$ cat config.mk
export PLATFORM = ihp-sg13g2
export DESIGN_NAME = inv_mix_columns_iter
export DESIGN_NICKNAME = d
export VERILOG_FILES = /design/src/rtl/inv_mix_columns_iter.sv
export SDC_FILE = /design/constraint.sdc
export NUM_CORES = 1
export LEC_CHECK = 0
export ABC_AREA = 1
export BUFFER_PORTS_ARGS = -buffer_cell sg13g2_buf_2
export CAP_MARGIN = 30
export CELL_PAD_IN_SITES_DETAIL_PLACEMENT = 0
export CELL_PAD_IN_SITES_GLOBAL_PLACEMENT = 1
export CORE_ASPECT_RATIO = 0.5
export CORE_MARGIN = 20
export CORE_UTILIZATION = 45
export DETAILED_ROUTE_END_ITERATION = 16
export MAX_ROUTING_LAYER = Metal4
export PLACE_DENSITY = 0.93
export RECOVER_POWER = 100
export SLEW_MARGIN = 20
export SYNTH_ARGS = -nofsm -noshare
export SYNTH_HDL_FRONTEND = slang
export SYNTH_SLANG_ARGS = --single-unit
$ cat constraint.sdc
create_clock -name clk -period 4.8 [get_ports clk]
set_input_delay 0.24 -clock clk [delete_from_list [all_inputs] [get_ports clk]]
set_output_delay 0.24 -clock clk [all_outputs]
set_load 0.02 [all_outputs]
$ cat src/rtl/inv_mix_columns_iter.sv
`default_nettype none
// ============================================================================
// Module   : inv_mix_columns_iter
// Brief    : Iterative AES InvMixColumns engine. Takes a 128-bit state over
//            valid/ready, multiplies each column by {0e,0b,0d,09} over
//            GF(2^8), COLS_PER_CYCLE columns per clock. Rounds at or above
//            NUM_ROUNDS pass the state through unchanged.
// Revision : 1.0 - initial release
// ============================================================================
module inv_mix_columns_iter #(
  parameter int COLS_PER_CYCLE = 1,
  parameter int NUM_ROUNDS     = 10
) (
  input  logic         clk,
  input  logic         rst_n,
  input  logic         in_valid,
  output logic         in_ready,
  input  logic [127:0] in_text,
  input  logic [3:0]   in_round,
  output logic         out_valid,
  input  logic         out_ready,
  output logic [127:0] out_text,
  output logic         busy
);

  // Only 1, 2 and 4 divide the four columns evenly.
  if (COLS_PER_CYCLE != 1 && COLS_PER_CYCLE != 2 && COLS_PER_CYCLE != 4) begin : g_bad_cols
    $error("inv_mix_columns_iter: COLS_PER_CYCLE must be 1, 2 or 4");
  end

  localparam logic [1:0]  S_IDLE = 2'd0;
  localparam logic [1:0]  S_BUSY = 2'd1;
  localparam logic [1:0]  S_DONE = 2'd2;

  // Step of 4 truncates to 0 in two bits, which is harmless: with four
  // columns per cycle the first group is also the last one.
  localparam logic [1:0]  c_STEP       = 2'(COLS_PER_CYCLE);
  localparam logic [1:0]  c_LAST_GROUP = 2'(4 - COLS_PER_CYCLE);
  localparam logic [31:0] c_NUM_ROUNDS = 32'(NUM_ROUNDS);

  logic [1:0]   state_q,   state_d;
  logic [127:0] data_q,    data_d;
  logic [1:0]   col_idx_q, col_idx_d;

  logic         w_bypass;

  // Multiply by x in GF(2^8) modulo the AES polynomial.
  function automatic logic [7:0] xtime(input logic [7:0] b);
    return {b[6:0], 1'b0} ^ (b[7] ? 8'h1b : 8'h00);
  endfunction

  // One column through the inverse MDS matrix; row 0 is the top byte.
  function automatic logic [31:0] inv_mix_col(input logic [31:0] col);
    logic [7:0] a   [4];
    logic [7:0] x2  [4];
    logic [7:0] x4  [4];
    logic [7:0] x8  [4];
    logic [7:0] m9  [4];
    logic [7:0] m11 [4];
    logic [7:0] m13 [4];
    logic [7:0] m14 [4];
    for (int i = 0; i < 4; i++) begin
      a[i]   = col[31-8*i -: 8];
      x2[i]  = xtime(a[i]);
      x4[i]  = xtime(x2[i]);
      x8[i]  = xtime(x4[i]);
      m9[i]  = x8[i] ^ a[i];
      m11[i] = x8[i] ^ x2[i] ^ a[i];
      m13[i] = x8[i] ^ x4[i] ^ a[i];
      m14[i] = x8[i] ^ x4[i] ^ x2[i];
    end
    return {m14[0] ^ m11[1] ^ m13[2] ^ m9[3],
            m9[0]  ^ m14[1] ^ m11[2] ^ m13[3],
            m13[0] ^ m9[1]  ^ m14[2] ^ m11[3],
            m11[0] ^ m13[1] ^ m9[2]  ^ m14[3]};
  endfunction

  assign w_bypass = {28'd0, in_round} >= c_NUM_ROUNDS;

  // Next-state logic: accept, transform the current column group in place, hand off.
  always_comb begin
    logic [1:0] idx;
    logic [6:0] base;
    state_d   = state_q;
    data_d    = data_q;
    col_idx_d = col_idx_q;
    idx       = 2'd0;
    base      = 7'd0;
    case (state_q)
      S_IDLE: begin
        if (in_valid) begin
          data_d    = in_text;
          col_idx_d = 2'd0;
          state_d   = w_bypass ? S_DONE : S_BUSY;
        end
      end
      S_BUSY: begin
        for (int g = 0; g < COLS_PER_CYCLE; g++) begin
          idx  = col_idx_q + 2'(g);
          // Column 0 sits in the top word, so its LSB offset is (3-idx)*32.
          base = {~idx, 5'b0};
          data_d[base +: 32] = inv_mix_col(data_q[base +: 32]);
        end
        if (col_idx_q == c_LAST_GROUP) begin
          col_idx_d = 2'd0;
          state_d   = S_DONE;
        end else begin
          col_idx_d = col_idx_q + c_STEP;
        end
      end
      S_DONE: begin
        if (out_ready) begin
          state_d = S_IDLE;
        end
      end
      default: begin
        state_d   = S_IDLE;
        col_idx_d = 2'd0;
      end
    endcase
  end

  // State registers; reset discards any state in flight.
  always_ff @(posedge clk) begin
    if (!rst_n) begin
      state_q   <= S_IDLE;
      data_q    <= '0;
      col_idx_q <= 2'd0;
    end else begin
      state_q   <= state_d;
      data_q    <= data_d;
      col_idx_q <= col_idx_d;
    end
  end

  assign in_ready  = (state_q == S_IDLE);
  assign busy      = (state_q == S_BUSY);
  assign out_valid = (state_q == S_DONE);
  assign out_text  = data_q;

endmodule
`default_nettype wire
==> metrics.md, run 1 <==
| Metric | Value |
|---|---|
| Inserted Clock Buffers | `49` |
| Vias | `11900` |
| Overall power | `7310 uW` |
| Std-Cell Rows | `38` |
| Clk sink count | `132` |
| Crit-path max FO | `8` |
| Area taken by multi-input logic gates | `11700 sq um` |
| Initial antenna violation count | `0` |
| RePlAce Congestion | `0.671` |
| First-pass GRT wire length | `93800 um` |
| Sequential share of the synthesized area | `32.7%` |
| Final Cycle Share | `74.3%` |
| Final Hold Fails | `0` |
| Endpoint type of the worst setup path | `flip-flop` |
| Most frequent cells in the layout | `nand2_1, buf_1, a21oi_1` |
| Placeable Area | `42500 sq um` |
| Setup tns final | `0 ns` |
| Synth top area share | `32.7%` |
| H-tree depth | `5` |
| Clk buf depth | `3` |
| Psw | `3180 uW` |
| Peak Freq | `280 MHz` |
| RSZ-0062 raised after global routing | `no` |
| Worst Tran Pin Value | `0.614 ns` |
| VDD IR max | `58200 uV` |
| NumNets Final | `2156` |
| DR pass1 iterations | `5` |
| Resized cells post-CTS | `0` |
| Layout cell share with drive strength beyond 1 | `10.4%` |
| Post-synth cell types | `31` |
| Synthesized area | `19800 sq um` |
| Max-fanout violation count | `1` |
| Yosys warns | `1` |
| Residual DRC | `0` |
| Vias per inst | `5.90` |
| N_diodes | `0` |
| Final setup viols | `0` |
| WP data required | `4.96 ns` |
| LEAKAGE | `1.22 uW` |
| Die area | `63400 sq um` |
| CTS root buffer | `buf_16` |
| Synth area leader | `dfrbpq_1` |
| Largest net degree at the start of global routing | `17` |
| Routed WL | `65600 um` |
| Initial Util | `46.5%` |
| Crit path DAT | `3.72 ns` |
| DRT antenna net count | `0` |
| Max-cap violations | `0` |
| Max transition margin | `75.5%` |
| Wire length on Metal2 | `32200 um` |
| Number of global-route vias before repair | `11800` |
| Postcts setup bufs | `0` |
| All-layer global routing usage | `18.3%` |
| Reg power frac | `23.4%` |
| Clock skew | `0.00775 ns` |
| Metal3 Wirelength | `30600 um` |
| Die H | `188 um` |
| Area contributors post-synth | `dfrbpq_1, xnor2_1, nand2_1` |
| Clk Latency, worst-skew pair | `0.29 ns` |
| Post-DP Area | `22900 sq um` |
| Commonest non-fill, non-tap cell in the layout | `nand2_1` |
| Internal | `4130 uW` |
| Avg WL per Cell | `32.4 um` |
| Cts hold-fix bufs | `0` |
| Max Slew Vio Count | `0` |
| P&R area growth vs syn | `25.7%` |
| Clk pwr share | `27.5%` |
| Fin area | `24900 sq um` |
| Status | `finished, violations left` |
| Tapcells inserted | `0` |
| Die extent in x | `337 um` |
| Syn_area_per_cell | `12.7 sq um` |
| Fillers | `2503` |
| WL Metal4 | `2890 um` |
| Fin Hold WS | `0.153 ns` |
| Combinational share of power | `49.1%` |
| IO buf count | `265` |
| Clock transition at path regs | `0.02 ns` |
| Syn Inst Count | `1554` |
| Period minus WS final | `3.57 ns` |
| DR iter-0 viols | `751` |
| TritonCTS clock tree | `built` |
| Ports | `267` |
| Top_reg_cell synth | `dfrbpq_1` |
| Yosys reg bits | `132` |
| GRT overflow | `0` |
| P per Cell Area | `294 nW/um^2` |
| Hold Crit Class | `in2reg` |
| Register Area | `6470 sq um` |
| Switching share of total power | `43.5%` |
| Detailed Place HPWL | `55000 um` |
| Failing checks | `fanout limit` |
| Startpoint types | `flip-flop` |
| Crit path kind | `reg2reg` |
[area by class of cell]
class | count | share of cell area (%)
inverter | 85 | 1.91
sequential | 132 | 26.0
tie | 132 | 3.85
clock buffer | 49 | 8.93
clock inverter | 4 | 0.0875
timing repair buffer | 380 | 12.1
multi-input combinational | 1240 | 47.2
[worst paths after layout]
check,from,end,slack (ns),cells after the start
worst max-delay path,col_idx_q[1],out_text[12],1.23,17
worst min-delay path,in_text[47],out_text[47],0.15,3
worst max register to register,col_idx_q[1],out_text[12],1.23,17
worst min register to register,out_text[56],out_text[56],0.34,2
[cell usage after synthesis (all sizes together) (6+ instances only)]
cell	number
inv	85
a21oi	225
xnor2	196
dfrbpq	132
nand3	99
nand2	346
and3	8
nand2b	30
xor2	6
a22oi	34
buf	96
nor2	130
o21ai	59
nor2b	81
nor3	19
[per-stage QoR]
step,cells,util [%],setup WS (ns)
floorplan,1685,-,2.95
global placement,1969,53.9,1.74
detailed placement,1969,53.9,1.72
CTS,2022,59.1,1.70
global route,2022,58.5,1.05
finish,2022,58.5,1.23
[sequential cells by signal (all words and copies together), names as in the netlist]
name,count
state_q,2
out_text,128
col_idx_q,2
[power groups by stage]
stage,Combinational (uW),Clock [uW],Sequential (uW)
2_1_floorplan,2030,0,1760
3_3_place_gp,3430,0,1710
3_5_place_dp,3460,0,1720
4_1_cts,3490,1990,1710
5_1_grt,3800,2050,1720
6_report,3590,2010,1710
[layer usage]
layer	GRT usage, %	up-vias	share of wire [%]
Metal1	-	5967	-
Metal3	22.7	454	47
Metal4	0.281	0	4.4
Metal2	30.9	5500	49
Metal5	-	-	0
[kinds of logic after synthesis]
| kind of cell | after synthesis | share of synthesized area, % |
|---|---|---|
| simple gates | 715 | 29.1 |
| buf+inv | 181 | 7.80 |
| compound gates | 323 | 15.6 |
| other cells | 1 | 0.0367 |
| xor+xnor | 202 | 14.8 |
| flops | 132 | 32.7 |
[critical path, cell delays in order (launching register included)]
cell and delay (ns):
dfrbpq_1 0.23, buf_1 0.17, inv_1 0.25, nor2_1 0.24, buf_1 0.18, buf_1 0.20, nand2_1 0.07, o21ai_1 0.05
nor2_1 0.38, xnor2_1 0.46, nand2b_1 0.12, nand2_1 0.09, inv_1 0.15, xnor2_1 0.13, nand2_1 0.06, nand3_1 0.42
nand3_1 0.13, a21oi_1 0.09
(Power assumes the default switching activity.)
==> run 2, diff against run 1 <==
- CORE_UTILIZATION: 45 -> 43
- PLACE_DENSITY: 0.93 -> 0.89
- clock period: 4.8 -> 3.65 ns (I/O delays scaled with it)
==> metrics.md, run 2 (synthesized netlist as in run 1, its figures left out) <==
| Metric | Value |
|---|---|
| Final setup viols | `0` |
| Endpoint type of the worst setup path | `flip-flop` |
| N_diodes | `0` |
| H-tree depth | `5` |
| Detailed Place HPWL | `56500 um` |
| First-pass GRT wire length | `95400 um` |
| Crit path DAT | `3.50 ns` |
| Max-cap violations | `0` |
| CTS root buffer | `buf_16` |
| GRT overflow | `0` |
| RSZ-0062 raised after global routing | `no` |
| P per Cell Area | `391 nW/um^2` |
| Fin area | `25000 sq um` |
| Routed WL | `67200 um` |
| Worst flop-to-flop path startpoint | `col_idx_q[0]` |
| R2R Path End | `out_text[125]` |
| NumNets Final | `2165` |
| Startpoint types | `flip-flop` |
| Crit-path max FO | `8` |
| Failing checks | `fanout limit` |
| Peak Freq | `300 MHz` |
| Setup tns final | `0 ns` |
| Post-DP Area | `23000 sq um` |
| DR pass1 iterations | `7` |
| Max-fanout violation count | `1` |
| Die extent in x | `343 um` |
| Residual DRC | `0` |
| Tapcells inserted | `0` |
| Wire length on Metal2 | `31900 um` |
| R2R cell count | `15` |
| Hold path startpoint | `rst_n` |
| Clock transition at path regs | `0.02 ns` |
| Die H | `192 um` |
| Max transition margin | `78.2%` |
| Hold endpoint | `out_text[114]` |
| RePlAce Congestion | `0.694` |
| DRT antenna net count | `0` |
| Layout cell share with drive strength beyond 1 | `10.9%` |
| Final Hold Fails | `0` |
| IO buf count | `265` |
| Max Slew Vio Count | `0` |
| Initial Util | `44.3%` |
| TritonCTS clock tree | `built` |
| Cts hold-fix bufs | `0` |
| VDD IR max | `13700 uV` |
| Die area | `65800 sq um` |
| Std-Cell Rows | `39` |
| Clk sink count | `132` |
| Metal3 Wirelength | `32500 um` |
| Worst Hold Depth | `3` |
| Postcts setup bufs | `0` |
| Largest net degree at the start of global routing | `17` |
| Hold Crit Class | `in2reg` |
| WP data required | `3.81 ns` |
| Period minus WS final | `3.33 ns` |
| Avg WL per Cell | `33.1 um` |
| Worst Tran Pin Value | `0.546 ns` |
| WL Metal4 | `2760 um` |
| Max reg flops | `128` |
| Placeable Area | `44700 sq um` |
| Clk buf depth | `3` |
| Clk Latency, worst-skew pair | `0.29 ns` |
| Crit path kind | `reg2reg` |
| Number of global-route vias before repair | `12000` |
| All-layer global routing usage | `18.1%` |
| Most frequent cells in the layout | `nand2_1, buf_1, a21oi_1` |
| Ports | `267` |
| Vias per inst | `5.83` |
| Worst R2R Setup Slack | `0.32 ns` |
| Initial antenna violation count | `0` |
| Resized cells post-CTS | `0` |
| Status | `finished, violations left` |
| Vias | `11800` |
| P&R area growth vs syn | `26.3%` |
| DR iter-0 viols | `731` |
| Clock skew | `0.0102 ns` |
| Commonest non-fill, non-tap cell in the layout | `nand2_1` |
| Inserted Clock Buffers | `49` |
| LEAKAGE | `1.34 uW` |
| Final Cycle Share | `91.3%` |
-- run 2: layer usage --
metal   vias to the layer above  track usage, %  part of all wire, %
Metal1                     5980               -                    -
Metal2                     5460            29.2                   47
Metal3                      397            23.4                   48
Metal4                        0           0.269                  4.1
Metal5                        -               -                    0
-- run 2: where the power goes --
group	total [uW]	internal [uW]	switching, uW
clock	2640	1940	692
combinational	4870	1330	3550
sequential	2250	2160	88.2
-- run 2: layout make-up --
type | instances | area (sq um)
flip-flops and latches | 132 | 6470
fillers | 2700 | 19700
clock buffers | 49 | 2220
tie cells | 132 | 958
clock inverters | 4 | 21.8
inverters | 85 | 483
repair buffers | 389 | 3070
multi-input cells | 1240 | 11800
-- run 2: per-stage QoR --
step / setup WS (ns) / hold WS [ns] / utilization (%) / power, uW / instances
3_3_place_gp: 0.678 / 0.339 / 51.5 / 6940 / 1978
3_5_place_dp: 0.669 / 0.338 / 51.5 / 6940 / 1978
6_report: 0.316 / 0.0793 / 55.9 / 9760 / 2031
2_1_floorplan: 1.80 / 0.301 / - / 4980 / 1685
5_1_grt: 0.173 / 0.0656 / 55.9 / 10100 / 2031
4_1_cts: 0.617 / 0.0427 / 56.5 / 9590 / 2031
-- run 2: worst max path at each step --
| stage | slack [ns] | to | depth (start not counted) | from |
|---|---|---|---|---|
| finish | 0.32 | out_text[125] | 15 | col_idx_q[0] |
| global route | 0.17 | out_text[75] | 18 | col_idx_q[0] |
| CTS | 0.62 | out_text[125] | 15 | col_idx_q[0] |
| detailed placement | 0.67 | out_text[75] | 13 | col_idx_q[0] |
| global placement | 0.68 | out_text[75] | 13 | col_idx_q[0] |
| floorplan | 1.80 | out_text[69] | 15 | col_idx_q[0] |
-- run 2: worst max-delay path, cell delays in order, from the launching register on --
cell      delay, ns
dfrbpq_1       0.24
buf_1          0.28
inv_8          0.05
buf_1          0.16
nand2_1        0.23
buf_1          0.26
nor2_1         0.07
nor2_1         0.08
nand2_1        0.13
xnor2_1        0.24
xnor2_1        0.36
xnor2_1        0.29
xnor2_1        0.17
nand3_1        0.39
nand3_1        0.16
a21oi_2        0.08
